==> src/rtl/collision_scheduler.sv <==
// Frame-synchronous collision arbiter: one shared box-overlap comparator scans ship+4 shots vs 4 rocks.
// Optional ship invulnerability window after a hit is enabled by defining COLLIDE_GRACE_EN.
module collision_scheduler #(
  parameter int unsigned SHIP_R  = 48,
  parameter int unsigned SHOT_R  = 32,
  parameter int unsigned SCORE_W = 16
`ifdef COLLIDE_GRACE_EN
  , parameter int unsigned GRACE_FRAMES = 120
`endif
) (
  input  logic               clk,
  input  logic               rst_imp,
  input  logic               vs,
  input  logic [9:0]         ship_x,
  input  logic [9:0]         ship_y,
  input  logic [39:0]        rock_x,
  input  logic [39:0]        rock_y,
  input  logic [39:0]        shot_x,
  input  logic [39:0]        shot_y,
  input  logic [3:0]         rock_active,
  input  logic [3:0]         shot_active,
  output logic [3:0]         reset_rocks,
  output logic [3:0]         reset_shots,
  output logic               reset_ship,
  output logic               hit,
  output logic [SCORE_W-1:0] score,
  output logic               busy,
  output logic               overrun,
  output logic               grace_active
);

  localparam int unsigned CW      = 10;
  localparam int unsigned PW      = 5;
  localparam int unsigned SUM_W   = SCORE_W + 3;
  localparam logic [PW-1:0] LAST_PAIR = PW'(19);

  typedef enum logic [1:0] {IDLE, LATCH, SCAN, COMMIT} state_t;

  state_t        state;
  logic          vs_s1, vs_s2, vs_s3;
  logic          vs_edge;
  logic [PW-1:0] pair;

  logic [CW-1:0] ship_x_q, ship_y_q;
  logic [39:0]   rock_x_q, rock_y_q, shot_x_q, shot_y_q;
  logic [3:0]    rock_act_q, shot_act_q;

  logic [3:0]    rock_flag, shot_flag, kill_flag;
  logic          ship_flag;
  logic          grace_block;

  logic [2:0]    obj;
  logic [1:0]    rk, sh;
  logic          is_ship;
  logic [CW-1:0] ax, ay, bx, by, dx, dy, radius;
  logic          overlap, pair_ok, pair_hit;

  logic [2:0]         kill_cnt;
  logic [SUM_W-1:0]   score_sum;
  logic [SCORE_W-1:0] score_next;

  assign vs_edge = vs_s2 & ~vs_s3;

  // Current pair decode and unsigned, non-wrapping box-overlap test
  always_comb begin
    obj     = pair[4:2];
    rk      = pair[1:0];
    is_ship = (obj == 3'd0);
    sh      = 2'(obj - 3'd1);
    ax      = is_ship ? ship_x_q : shot_x_q[sh*CW +: CW];
    ay      = is_ship ? ship_y_q : shot_y_q[sh*CW +: CW];
    bx      = rock_x_q[rk*CW +: CW];
    by      = rock_y_q[rk*CW +: CW];
    dx      = (ax >= bx) ? ax - bx : bx - ax;
    dy      = (ay >= by) ? ay - by : by - ay;
    radius  = is_ship ? CW'(SHIP_R) : CW'(SHOT_R);
    overlap = (dx <= radius) && (dy <= radius);
    pair_ok = rock_act_q[rk] && !rock_flag[rk] &&
              (is_ship ? !grace_block : (shot_act_q[sh] && !shot_flag[sh]));
    pair_hit = pair_ok && overlap;
  end

  // Saturating score update from rocks killed by shots this frame
  always_comb begin
    kill_cnt   = 3'(kill_flag[0]) + 3'(kill_flag[1]) + 3'(kill_flag[2]) + 3'(kill_flag[3]);
    score_sum  = SUM_W'(score) + SUM_W'(kill_cnt);
    score_next = (score_sum[SUM_W-1:SCORE_W] != '0) ? '1 : score_sum[SCORE_W-1:0];
  end

  always_ff @(posedge clk or posedge rst_imp) begin
    if (rst_imp) begin
      state       <= IDLE;
      vs_s1       <= 1'b0;
      vs_s2       <= 1'b0;
      vs_s3       <= 1'b0;
      pair        <= '0;
      ship_x_q    <= '0;
      ship_y_q    <= '0;
      rock_x_q    <= '0;
      rock_y_q    <= '0;
      shot_x_q    <= '0;
      shot_y_q    <= '0;
      rock_act_q  <= '0;
      shot_act_q  <= '0;
      rock_flag   <= '0;
      shot_flag   <= '0;
      kill_flag   <= '0;
      ship_flag   <= 1'b0;
      reset_rocks <= '0;
      reset_shots <= '0;
      reset_ship  <= 1'b0;
      hit         <= 1'b0;
      score       <= '0;
      busy        <= 1'b0;
      overrun     <= 1'b0;
    end else begin
      vs_s1       <= vs;
      vs_s2       <= vs_s1;
      vs_s3       <= vs_s2;
      reset_rocks <= '0;
      reset_shots <= '0;
      reset_ship  <= 1'b0;
      hit         <= 1'b0;
      if (vs_edge && state != IDLE) overrun <= 1'b1;
      case (state)
        IDLE: begin
          if (vs_edge) begin
            state <= LATCH;
            busy  <= 1'b1;
          end
        end
        LATCH: begin
          ship_x_q   <= ship_x;
          ship_y_q   <= ship_y;
          rock_x_q   <= rock_x;
          rock_y_q   <= rock_y;
          shot_x_q   <= shot_x;
          shot_y_q   <= shot_y;
          rock_act_q <= rock_active;
          shot_act_q <= shot_active;
          rock_flag  <= '0;
          shot_flag  <= '0;
          kill_flag  <= '0;
          ship_flag  <= 1'b0;
          pair       <= '0;
          state      <= SCAN;
        end
        SCAN: begin
          // Ship pairs come first, so a rock the ship hits is gone before shots see it
          if (pair_hit) begin
            rock_flag[rk] <= 1'b1;
            if (is_ship) begin
              ship_flag <= 1'b1;
            end else begin
              shot_flag[sh] <= 1'b1;
              kill_flag[rk] <= 1'b1;
            end
          end
          if (pair == LAST_PAIR) state <= COMMIT;
          else                   pair  <= pair + PW'(1);
        end
        COMMIT: begin
          reset_rocks <= rock_flag;
          reset_shots <= shot_flag;
          reset_ship  <= ship_flag;
          hit         <= |kill_flag;
          score       <= score_next;
          busy        <= 1'b0;
          state       <= IDLE;
        end
        default: state <= IDLE;
      endcase
    end
  end

`ifdef COLLIDE_GRACE_EN
  localparam int unsigned GW = 16;

  logic [GW-1:0] grace_cnt;
  logic [GW-1:0] grace_next;

  assign grace_block = (grace_cnt != '0);

  // Reload on a ship hit, otherwise count frames down to zero
  always_comb begin
    grace_next = grace_cnt;
    if (ship_flag)               grace_next = GW'(GRACE_FRAMES);
    else if (grace_cnt != '0)    grace_next = grace_cnt - GW'(1);
  end

  always_ff @(posedge clk or posedge rst_imp) begin
    if (rst_imp) begin
      grace_cnt    <= '0;
      grace_active <= 1'b0;
    end else if (state == COMMIT) begin
      grace_cnt    <= grace_next;
      grace_active <= (grace_next != '0);
    end
  end
`else
  assign grace_block  = 1'b0;
  assign grace_active = 1'b0;
`endif

endmodule

==> config.mk <==
export PLATFORM = asap7
export DESIGN_NAME = collision_scheduler
export DESIGN_NICKNAME = d
export VERILOG_FILES = /design/src/rtl/collision_scheduler.sv
export SDC_FILE = /design/constraint.sdc
export NUM_CORES = 1
export LEC_CHECK = 0
export ABC_CLOCK_PERIOD_IN_PS = 1480
export BUFFER_PORTS_ARGS = -buffer_cell BUFx4_ASAP7_75t_R
export CORE_AREA = 2 2 28.5 28.7
export CORNER = TC
export CTS_CLUSTER_DIAMETER = 8
export DETAILED_ROUTE_END_ITERATION = 8
export DIE_AREA = 0 0 30.5 30.7
export GPL_TIMING_DRIVEN = 0
export PLACE_DENSITY_LB_ADDON = 0.12
export SKIP_CTS_REPAIR_TIMING = 1
export SLEW_MARGIN = 20
export SYNTH_ARGS = -nofsm -noshare
export SYNTH_HDL_FRONTEND = slang
export SYNTH_SLANG_ARGS = --single-unit
export TNS_END_PERCENT = 5
==> constraint.sdc <==
# times in ps, capacitances in fF
create_clock -name clk -period 1480 [get_ports clk]
set_clock_uncertainty 20 [all_clocks]
set_input_delay 0 -clock clk [delete_from_list [all_inputs] [get_ports clk]]
set_output_delay 0 -clock clk [all_outputs]
set_load 0.5 [all_outputs]
==> metrics.md, run 1 <==
| Metric | Value |
|---|---|
| Status | finished with violations |
| Failing checks | hold timing |
| WL final | ~6.8 mm |
| Slowest-stage cell, CP | DFFASRHQNx1 |
| Overflow left after global routing | 0 |
| Seq/Total Area, Yosys | between 40% and 50% |
| Commonest non-fill, non-tap cell in the layout | BUFx2 |
| Number of global-route vias before repair | about 15000 |
| Hold_sp | vs |
| Leak | between 0.2 and 0.25 uW |
| Vias/cell | between 6 and 7 |
| Synth top area share | between 40 and 50% |
| Min-Delay Path Class | input pin to flop |
| #FFs+latches synth | around 240 |
| Pwr dens | around 5200 nW/um^2 |
| Delay-heaviest family, CP | compound AO/OA/AOI/OAI gates |
| Startpoint Class | flop |
| Slew @ Worst Pin | around 110 ps |
| Worst vdd ir | ~1.6 mV |
| CTS Sinks | around 240 |
| Fin. max-slew vios | 0 |
| DIE AREA | approximately 940 um^2 |
| FF-to-FF path depth | 14 |
| Final HPWL DP | between 5 and 6 mm |
| # port buffers | roughly 220 |
| FF-to-FF Start | pair[0] |
| Final GP Congestion | approximately 0.6 |
| Worst path depth | 14 |
| DRC | 0 |
| FF/Latch Area | 90.6 um^2 |
| Synth-to-layout area growth | 41.7% |
| Multi-input logic area | about 100 um^2 |
| CTS max path bufs | 3 |
| CP Class | flop to flop |
| Post-Place Worst Slack | about 780 ps |
| Max Cap Viol | 0 |
| Placement Rows | slightly below 100 |
| H-tree levels | 1 |
| Top cells by area, synth | DFFASRHQNx1 44%, OA21x2 11%, NAND2x1 8.8% |
| Hold Slack | -73.5 ps |
| Crit path buf inv count | 2 |
| Die W | 30.5 um |
| Final nets | 2610 |
| Cell variety after synth | 48 |
| First-pass GRT wire length | around 9.4 mm |
| Root Buffer | BUFx8 |
| CP endpoint kind | flop |
| WP data required | roughly 1500 ps |
| WL per Instance | about 2.5 um |
| Hold Vio Cnt, Final | about 190 |
| Ys Warns | 1 |
| Worst-path fanout max | 10 |
| Cell taking the most area after synthesis | DFFASRHQNx1 |
| Drt first-iter violations | 299 |
| Mapped Area | about 210 um^2 |
| Diode count | 0 |
| Share of layout cells above drive strength 1 | roughly half |
| CTS clk-pin slew, worst paths | between 10 and 15 ps |
| Worst-path cell chain | INVx1 > BUFx2 > OA211x2 > AO21x1 > AO21x1 > AO22x1 > OR5x1 > OA221x2 > XNOR2x1 > AOI21x1 > AND5x1 > AND5x2 > AND5x1 > OA21x2 |
| TNS Setup | 0 ps |
| Hold path depth | 3 |
| Initial Util | 29.8% |
| Worst EP arrival | 763 ps |
| Most frequent cells in the layout | 527 x BUFx2, 239 x DFFASRHQNx1, 239 x TIEHIx1, 225 x OA21x2, 218 x BUFx4 |
| Number of placed I/O pins | 220 |
| Final Cycle Share | between 40% and 50% |
| Via count | 17900 |
| CORE AREA | around 700 um^2 |
| Pin count of the biggest net entering global routing | 47 |
| Worst skew pair latency | 98 ps |
| DRT antenna net count | 0 |
| Pre-Repair DR Iteration Count | 6 |
| Final worst setup slack | 772 ps |
| Die H | approximately 31 um |
| Max incr delay on CP | 89 ps |
| CTS tree | built |
| Num CTS Buffers | 27 |
| Worst R2R End | shot_flag[3] |
| Maximum clock frequency | around 1.4 GHz |
| Max-slew headroom | 64.5% |
| Avg Cell Area, Syn | ~0.14 um^2 |
| Hold Path End | vs_s1 |
| Post-Syn Instances | 1477 |
| RSZ-0062 raised after global routing | no |
| Total track usage | around 8.3% |
| Layout fillers | between 3000 and 4000 |
| Setup slack, reg-to-reg | between 700 and 800 ps |
| Min Tclk post-route | 708 ps |
| Final Setup Violations | 0 |
stage by stage:
stage                     hold WS [ps]  utilization (%)  power, uW  instance area [um^2]  instances
final                            -73.5             42.2       1530                   295       2681
after global routing             -80.2             42.2       1590                   295       2681
after CTS                         -116             37.6       1450                   262       2233
after detailed placement         -7.18             35.9       1220                   251       2185
after global placement           -7.34             35.5       1210                   248       2179
after floorplan                  -30.4                -       1090                   219       1715
cell type report:
class	count	share of cell area, %
Clock inverter	13	0.746
Inverter	122	1.83
Tie cell	240	3.56
Clock buffer	35	3.27
Buffer	96	2.70
Multi-Input combinational cell	1018	35.3
Tap cell	246	2.43
Timing Repair Buffer	672	19.4
Sequential cell	239	30.7
logic make-up (layout without fill, tap and decap cells):
kind of cell	Yosys count	count (layout)	synth area share, %
buffers and inverters	218	938	6.39
flip-flops	239	239	43.5
AND/OR/NAND/NOR	530	530	23.2
AO/OA/AOI/OAI	456	456	24.4
adder cells (fa/ha/maj)	11	11	0.798
other	2	240	0.0420
XOR/XNOR	21	21	1.63
flip-flops by register name, indices dropped and copies added, names as in the netlist, 5 cells and up:
name and count:
rock_y_q 40, pair 5, ship_x_q 10, score 16
ship_y_q 10, shot_x_q 40, shot_y_q 40, rock_x_q 40
report_power, final:
part / leakage (uW) / internal [uW] / switching, uW / total, uW
Clock: 0.0168 / 142 / 93.7 / 236
Sequential: 0.0428 / 301 / 58.7 / 359
Combinational: 0.171 / 484 / 451 / 935
metal layers:
| layer | global-route usage [%] | wire length (um) |
|---|---|---|
| M2 | 18.5 | 2650 |
| M3 | 17.0 | 3380 |
| M6 | 0 | 0 |
| M4 | 2.45 | 499 |
| M7 | 0 | 0 |
| M5 | 2.25 | 286 |
tightest hold or removal path: stages:
cell	delay [ps]
BUFx2	15
BUFx4	24
BUFx2	18
synth_stat cells, drive strengths merged:
master	count
AND2	61
AND3	33
AND4	10
AND5	8
AO21	76
AO211	7
AO22	8
AO221	4
AO31	3
AO32	5
AOI21	26
AOI211	3
AOI22	7
AOI221	4
BUF	96
DFFASRHQN	239
FA	3
INV	122
MAJ	8
NAND2	210
NAND3	9
NOR2	58
NOR3	5
OA21	225
OA211	46
OA221	1
OA222	1
OA31	6
OA33	9
OAI21	25
OR2	24
OR3	98
OR4	10
OR5	4
TIEHI	1
TIELO	1
XNOR2	14
XOR2	7
worst max-delay path by stage:
stage | start | endpoint | slack (ps)
6_report | pair[0] | shot_flag[3] | 772
5_1_grt | pair[0] | shot_flag[3] | 753
4_1_cts | pair[0] | kill_flag[0] | 775
3_5_place_dp | pair[0] | shot_flag[3] | 781
3_3_place_gp | rst_imp | score[14] | 501
2_1_floorplan | rst_imp | busy | 802
(Power assumes the default switching activity.)
==> run 2, diff against run 1 <==
--- a/config.mk
+++ b/config.mk
@@ -5,13 +5,14 @@
 export SDC_FILE = /design/constraint.sdc
 export NUM_CORES = 1
 export LEC_CHECK = 0
-export ABC_CLOCK_PERIOD_IN_PS = 1480
+export ABC_AREA = 1
+export ABC_CLOCK_PERIOD_IN_PS = 605
 export BUFFER_PORTS_ARGS = -buffer_cell BUFx4_ASAP7_75t_R
-export CORE_AREA = 2 2 28.5 28.7
+export CORE_AREA = 2 2 29.9 30.1
 export CORNER = TC
 export CTS_CLUSTER_DIAMETER = 8
 export DETAILED_ROUTE_END_ITERATION = 8
-export DIE_AREA = 0 0 30.5 30.7
+export DIE_AREA = 0 0 31.9 32.1
 export GPL_TIMING_DRIVEN = 0
 export PLACE_DENSITY_LB_ADDON = 0.12
 export SKIP_CTS_REPAIR_TIMING = 1
==> constraint.sdc (replaced) <==
# times in ps, capacitances in fF
create_clock -name clk -period 605 [get_ports clk]
set_clock_uncertainty 20 [all_clocks]
set_input_delay 0 -clock clk [delete_from_list [all_inputs] [get_ports clk]]
set_output_delay 0 -clock clk [all_outputs]
set_load 0.5 [all_outputs]
==> run 2 against run 1 <==
- the run ends with hold timing, setup timing unresolved
- flip-flop and latch count unchanged
- critical endpoint is now shot_flag[1]
- sequential share of layout area decreased by 3.9 points
- count of clock-buffer cells in the layout decreased by 2
- utilization increased by 1.5 points
- highest routed layer is now M7
- design area increased by 14%
- global-route usage decreased by 0.41 points
- first-iteration DRC count decreased by 23%
==> metrics.md, run 2 <==
| Metric | Value |
|---|---|
| Status | finished with violations (unchanged) |
| Failing checks | hold timing, setup timing (was hold timing) |
| DRC | 0 (unchanged) |
| Max-slew headroom | 36.3% (was 64.5%) |
| Startpoint Class | flop (unchanged) |
| Total track usage | 7.85% (was 8.25%) |
| CTS tree | built (unchanged) |
| Pin count of the biggest net entering global routing | 71 (was 47) |
| Via count | 19700 (was 17900) |
| Final Setup Violations | 10 (was 0) |
| WL final | 7.18 mm (was 6.81 mm) |
| Worst skew pair latency | 102 ps (was 98 ps) |
| Post-Syn Instances | 1764 (was 1477) |
| Hold Path End | rock_x_q[29] (was vs_s1) |
| Ys async rst share | 100% (unchanged) |
| Synth top area share | 39.1% (was 43.5%) |
| Simple-Gate Fraction of Synth Area | 27.0% (was 23.2%) |
| Delay-heaviest family, CP | simple AND/OR/NAND/NOR gates (was compound AO/OA/AOI/OAI gates) |
| CTS clk-pin slew, worst paths | 14 ps (was 13 ps) |
| Die W | 31.9 um (was 30.5 um) |
| H-tree levels | 1 (unchanged) |
| Placement Rows | 103 (was 98) |
| First-pass GRT wire length | 9.84 mm (was 9.44 mm) |
| Avg Cell Area, Syn | 0.131 um^2 (was 0.141 um^2) |
| Final GP Congestion | 0.586 (was 0.592) |
| Max incr delay on CP | 65 ps (was 89 ps) |
| CTS Sinks | 239 (unchanged) |
| Fin. max-slew vios | 0 (unchanged) |
| Final Cycle Share | 103% (was 47.8%) |
| Hold_sp | rock_x[29] (was vs) |
| Worst-path fanout max | 10 (unchanged) |
| Vias/cell | 6.22 (was 6.67) |
| CTS max path bufs | 3 (unchanged) |
| Worst R2R End | shot_flag[1] (was shot_flag[3]) |
| FF-to-FF Start | pair[1] (was pair[0]) |
| Final Cell Area | 338 um^2 (was 295 um^2) |
| Max Cap Viol | 0 (unchanged) |
| Number of placed I/O pins | 220 (unchanged) |
| Most common cell in the netlist | NOR2x1 (was DFFASRHQNx1) |
| Overflow left after global routing | 0 (unchanged) |
| Final HPWL DP | 5.46 mm (was 5.25 mm) |
| Hold Vio Cnt, Final | 189 (was 188) |
| Slowest-stage cell, CP | DFFASRHQNx1 (unchanged) |
| CP Class | flop to flop (unchanged) |
| Drt first-iter violations | 231 (was 299) |
| Cell variety after synth | 41 (was 48) |
| Cell taking the most area after synthesis | DFFASRHQNx1 (unchanged) |
| Largest family of logic cells by synthesized area | simple AND/OR/NAND/NOR gates (was compound AO/OA/AOI/OAI gates) |
| DRT antenna net count | 0 (unchanged) |
| Diode count | 0 (unchanged) |
| RSZ-0062 raised after global routing | yes (was no) |
| CORE AREA | 773 um^2 (was 699 um^2) |
| Seq/Total Area, Yosys | 39.1% (was 43.5%) |
| Setup slack, reg-to-reg | -16 ps (was 772 ps) |
| Worst path depth | 23 (was 14) |
| Mapped Area | 232 um^2 (was 208 um^2) |
| Ys Warns | 1 (unchanged) |
| Maximum clock frequency | 1.61 GHz (was 1.41 GHz) |
| Hold path depth | 2 (was 3) |
| Share of layout cells above drive strength 1 | 39.6% (was 50.6%) |
| Min Tclk post-route | 621 ps (was 708 ps) |
| Post-DP Area | 273 um^2 (was 251 um^2) |
| DIE AREA | 1020 um^2 (was 936 um^2) |
| FF-to-FF path depth | 23 (was 14) |
| Slew @ Worst Pin | 204 ps (was 114 ps) |
| Die H | 32.1 um (was 30.7 um) |
| Top cells by area, synth | DFFASRHQNx1 39%, NOR2x1 12%, AO21x1 8.1% (was DFFASRHQNx1 44%, OA21x2 11%, NAND2x1 8.8%) |
| XOR/XNOR Fraction of Synth Area | 1.87% (was 1.63%) |
| WP data required | 657 ps (was 1536 ps) |
| Pre-Repair DR Iteration Count | 4 (was 6) |
| Commonest non-fill, non-tap cell in the layout | BUFx2 (unchanged) |
| Fin util | 43.7% (was 42.2%) |
| Min-Delay Path Class | input pin to flop (unchanged) |
| WL per Instance | 2.26 um (was 2.54 um) |
| Final worst setup slack | -15.9 ps (was 772 ps) |
| Initial Util | 30.0% (was 29.8%) |
| Compound-Gate Fraction of Synth Area | 23.5% (was 24.4%) |
| DP Cell Count | 2481 (was 2185) |
| Crit path buf inv count | 5 (was 2) |
| Non-Filler Instances | 3175 (was 2681) |
| CP endpoint kind | flop (unchanged) |
| Number of global-route vias before repair | 15900 (was 14800) |
| Post-synthesis adder-cell area fraction | 0.321% (was 0.798%) |
| Synth Flop Type | DFFASRHQNx1 (unchanged) |
| Num CTS Buffers | 29 (was 27) |
| #FFs+latches synth | 239 (unchanged) |
| Synth-to-layout area growth | 45.8% (was 41.7%) |
| Root Buffer | BUFx8 (unchanged) |
| Worst-path cell chain | BUFx12 > NOR2x2 > BUFx2 > AOI22x1 > NAND2x1 > INVx1 > NAND2x1 > OAI21x1 > NAND3x1 > NOR2x2 > NOR2x2 > BUFx6f > NOR2x1 > OAI21x1 > OAI21x1 > NOR3x1 > NAND2x2 > NOR2x2 > NAND2x2 > OAI21x1 > BUFx6f > NAND2x1 > NAND2x1 (was INVx1 > BUFx2 > OA211x2 > AO21x1 > AO21x1 > AO22x1 > OR5x1 > OA221x2 > XNOR2x1 > AOI21x1 > AND5x1 > AND5x2 > AND5x1 > OA21x2) |
| Hold Slack | -88.5 ps (was -73.5 ps) |
| Worst EP arrival | 673 ps (was 763 ps) |
| Final nets | 3091 (was 2610) |
| # port buffers | 218 (unchanged) |
| Synth top cells by count | 325 x NOR2x1, 241 x INVx1, 239 x DFFASRHQNx1 (was 239 x DFFASRHQNx1, 225 x OA21x2, 210 x NAND2x1) |
| Most frequent cells in the layout | 582 x BUFx2, 315 x NOR2x1, 239 x DFFASRHQNx1, 239 x TIEHIx1, 236 x INVx1 (was 527 x BUFx2, 239 x DFFASRHQNx1, 239 x TIEHIx1, 225 x OA21x2, 218 x BUFx4) |
## run 2: area by class of cell
type / count / area, um^2
multi-input cells: 1195 / 124
clock buffers: 33 / 9.29
flip-flops and latches: 239 / 90.6
well taps: 258 / 7.52
repair buffers: 864 / 72.7
inverters: 251 / 11.5
tie cells: 240 / 10.5
fillers: 4279 / 436
plain buffers: 77 / 8.57
clock inverters: 18 / 3.03
## run 2: stage by stage
stage	setup slack, ps	setup TNS (ps)
floorplan	-15.0	-120
global placement	-100	-1065
detailed placement	-108	-1134
CTS	-112	-1176
global route	-35.0	-358
finish	-15.9	-101
## run 2: worst max path at each step
stage | from | to | slack [ps]
finish | pair[1] | shot_flag[1] | -16
global route | pair[2] | kill_flag[1] | -35
CTS | pair[1] | shot_flag[1] | -112
detailed placement | pair[1] | kill_flag[0] | -108
global placement | pair[1] | kill_flag[2] | -100
floorplan | pair[1] | kill_flag[0] | -15
## run 2: logic make-up (layout without fill, tap and decap cells)
kind of cell	Yosys count	in the layout
and+or+nand+nor	653	653
AOI/OAI and AO/OA	511	511
buffers and inverters	328	1243
DFF	239	239
xor gates and xnor gates	27	27
adders and majority gates	4	4
other	2	240
## run 2: metal layers
metal / GRT usage (%) / vias up / wire, um
M3: 16.4 / 808 / 3650
M5: 2.25 / 3 / 294
M2: 17.4 / 11100 / 2750
M7: 0.0162 / - / 1
M1: - / 7657 / -
M6: 0 / 3 / 4
M4: 2.03 / 200 / 476
## run 2: worst reg2reg max path, delay by kind of cell, from the launching register on
kind / cells / stage delay (ps)
AOI/OAI and AO/OA: 5 / 95
buffers and inverters: 5 / 156
DFF: 1 / 65
and+or+nand+nor: 13 / 259
Power of run 2 is left out: the tool's default activity adds up to more than one toggle a clock period on the data nets, which glitch-free logic cannot reach.
==> run 3, diff against run 2 <==
--- a/config.mk
+++ b/config.mk
@@ -8,12 +8,13 @@
 export ABC_AREA = 1
 export ABC_CLOCK_PERIOD_IN_PS = 605
 export BUFFER_PORTS_ARGS = -buffer_cell BUFx4_ASAP7_75t_R
-export CORE_AREA = 2 2 29.9 30.1
+export CORE_AREA = 2 2 24.8 36.4
 export CORNER = TC
 export CTS_CLUSTER_DIAMETER = 8
 export DETAILED_ROUTE_END_ITERATION = 8
-export DIE_AREA = 0 0 31.9 32.1
+export DIE_AREA = 0 0 26.8 38.4
 export GPL_TIMING_DRIVEN = 0
+export HOLD_SLACK_MARGIN = 8.0
 export PLACE_DENSITY_LB_ADDON = 0.12
 export SKIP_CTS_REPAIR_TIMING = 1
 export SLEW_MARGIN = 20
==> run 3 against run 2 <==
- the flow still finishes with violations (hold timing, setup timing)
- count of clock-buffer cells in the layout is 10 lower
- critical path depth is the same
- routed wire length is 0.82% higher
- sequential share of layout area increased by 0.56 points
- first-iteration DRC count rose by 11%
- setup slack worse by 20 ps
- utilization decreased by 0.90 points
- global-route usage is 0.099 points higher
- flip-flop and latch count unchanged
- die area rose by 0.50%
- via count is 2.0% lower
- non-clock buffer count fell by 41
==> metrics.md, run 3 (synthesized netlist as in run 2, its figures left out) <==
| Metric | Value |
|---|---|
| Vias/cell | 6.21 (was 6.22) |
| Drt first-iter violations | 257 (was 231) |
| Number of placed I/O pins | 220 (unchanged) |
| Final HPWL DP | 5.60 mm (was 5.46 mm) |
| Die H | 38.4 um (was 32.1 um) |
| Share of layout cells above drive strength 1 | 38.4% (was 39.6%) |
| # port buffers | 218 (unchanged) |
| CTS tree | built (unchanged) |
| DRT antenna net count | 0 (unchanged) |
| Final Setup Violations | 13 (was 10) |
| DRC | 0 (unchanged) |
| Hold Slack | -85.3 ps (was -88.5 ps) |
| CP endpoint kind | flop (unchanged) |
| Setup slack, reg-to-reg | -36 ps (was -16 ps) |
| WL final | 7.24 mm (was 7.18 mm) |
| CTS clk-pin slew, worst paths | 16 ps (was 14 ps) |
| CP Class | flop to flop (unchanged) |
| Worst EP arrival | 690 ps (was 673 ps) |
| Placement Rows | 126 (was 103) |
| Max-slew headroom | 49.8% (was 36.3%) |
| Non-Filler Instances | 3113 (was 3175) |
| CTS Sinks | 239 (unchanged) |
| Fin util | 42.8% (was 43.7%) |
| Num CTS Buffers | 20 (was 29) |
| First-pass GRT wire length | 10.1 mm (was 9.84 mm) |
| Pre-Repair DR Iteration Count | 4 (unchanged) |
| FF-to-FF Start | pair[2] (was pair[1]) |
| Total track usage | 7.94% (was 7.85%) |
| Final GP Congestion | 0.577 (was 0.586) |
| Number of global-route vias before repair | 16100 (was 15900) |
| Final Cycle Share | 106% (was 103%) |
| Pin count of the biggest net entering global routing | 69 (was 71) |
| Initial Util | 30.0% (about the same) |
| CORE AREA | 773 um^2 (about the same) |
| Commonest non-fill, non-tap cell in the layout | BUFx2 (unchanged) |
| Hold Vio Cnt, Final | 189 (unchanged) |
| Synth-to-layout area growth | 42.8% (was 45.8%) |
| DP Cell Count | 2475 (was 2481) |
| Final worst setup slack | -35.7 ps (was -15.9 ps) |
| Root Buffer | BUFx8 (unchanged) |
| Startpoint Class | flop (unchanged) |
| Overflow left after global routing | 0 (unchanged) |
| Most frequent cells in the layout | 571 x BUFx2, 314 x NOR2x1, 239 x DFFASRHQNx1, 239 x TIEHIx1, 236 x INVx1 (was 582 x BUFx2, 315 x NOR2x1, 239 x DFFASRHQNx1, 239 x TIEHIx1, 236 x INVx1) |
| Fin. max-slew vios | 0 (unchanged) |
| DIE AREA | 1030 um^2 (was 1020 um^2) |
| Worst R2R End | shot_flag[1] (unchanged) |
| WP data required | 654 ps (was 657 ps) |
| Status | finished with violations (unchanged) |
| Critical Path Source | pair[2] (was pair[1]) |
| Failing checks | hold timing, setup timing (unchanged) |
| Max Cap Viol | 0 (unchanged) |
| Final nets | 3041 (was 3091) |
| Min-Delay Path Class | input pin to flop (unchanged) |
| Maximum clock frequency | 1.56 GHz (was 1.61 GHz) |
| FF-to-FF path depth | 23 (unchanged) |
| Worst-path fanout max | 8 (was 10) |
| RSZ-0062 raised after global routing | yes (unchanged) |
| Worst skew pair latency | 96 ps (was 102 ps) |
| WL per Instance | 2.33 um (was 2.26 um) |
| TNS Setup | -353 ps (was -101 ps) |
| CTS max path bufs | 3 (unchanged) |
| H-tree levels | 1 (unchanged) |
| Die W | 26.8 um (was 31.9 um) |
| Slew @ Worst Pin | 161 ps (was 204 ps) |
| Via count | 19300 (was 19700) |
| Min Tclk post-route | 641 ps (was 621 ps) |
| CP Capture Point | shot_flag[1] (unchanged) |
| Diode count | 0 (unchanged) |
## run 3: changes by cell type in the layout (fill, tap and decap cells not counted), sizes merged
cell,previous run,this run
BUF,974,923
CKINVDC,5,7
INV,264,257
## run 3: layout make-up
cell class	count	area (um^2)
tie	240	10.5
buffer	77	8.28
clock buffer	23	6.20
timing repair buffer	823	69.4
tap	252	7.35
fill	4267	443
sequential	239	90.6
clock inverter	13	3.15
inverter	251	11.4
multi-input combinational	1195	124
## run 3: worst min-delay path by stage
stage	startpoint	end	slack [ps]	cells past startpoint
2_1_floorplan	vs	vs_s1	-30	0
3_3_place_gp	vs	vs_s1	-7	1
3_5_place_dp	vs	vs_s1	-7	1
4_1_cts	vs	vs_s1	-114	1
5_1_grt	shot_active[3]	shot_act_q[3]	-90	2
6_report	shot_active[3]	shot_act_q[3]	-85	2
## run 3: per-stage QoR
stage	area, um^2	worst slack (ps)
floorplan	242	-15.0
global placement	272	-99.5
detailed placement	273	-108
CTS	282	-109
global route	331	-52.1
finish	331	-35.7
## run 3: layer usage
layer / global-route usage (%) / routed length, um / up-vias
M4: 2.00 / 394 / 173
M6: 0 / 0 / 0
M2: 15.7 / 2600 / 10900
M5: 2.04 / 253 / 0
M1: - / - / 7553
M3: 18.4 / 3990 / 696
M7: 0 / 0 / -
## run 3: critical path, cell delays in order, from the launching register on
cell,delay [ps]
DFFASRHQNx1,78
BUFx12,40
NAND2x2,15
NOR2x2,17
BUFx6f,29
BUFx3,22
NAND2x1,13
OAI21x1,28
XOR2x2,51
NAND2x2,16
NOR2x2,16
INVx2,14
AOI21x1,28
NOR2x2,35
NAND2x1,24
AOI21x1,13
NOR2x1,17
NOR3x1,19
NAND2x2,20
NOR3x1,21
AOI21x1,17
BUFx6f,25
NAND2x1,12
NAND2x1,13
Power of run 3 is left out for the same reason.
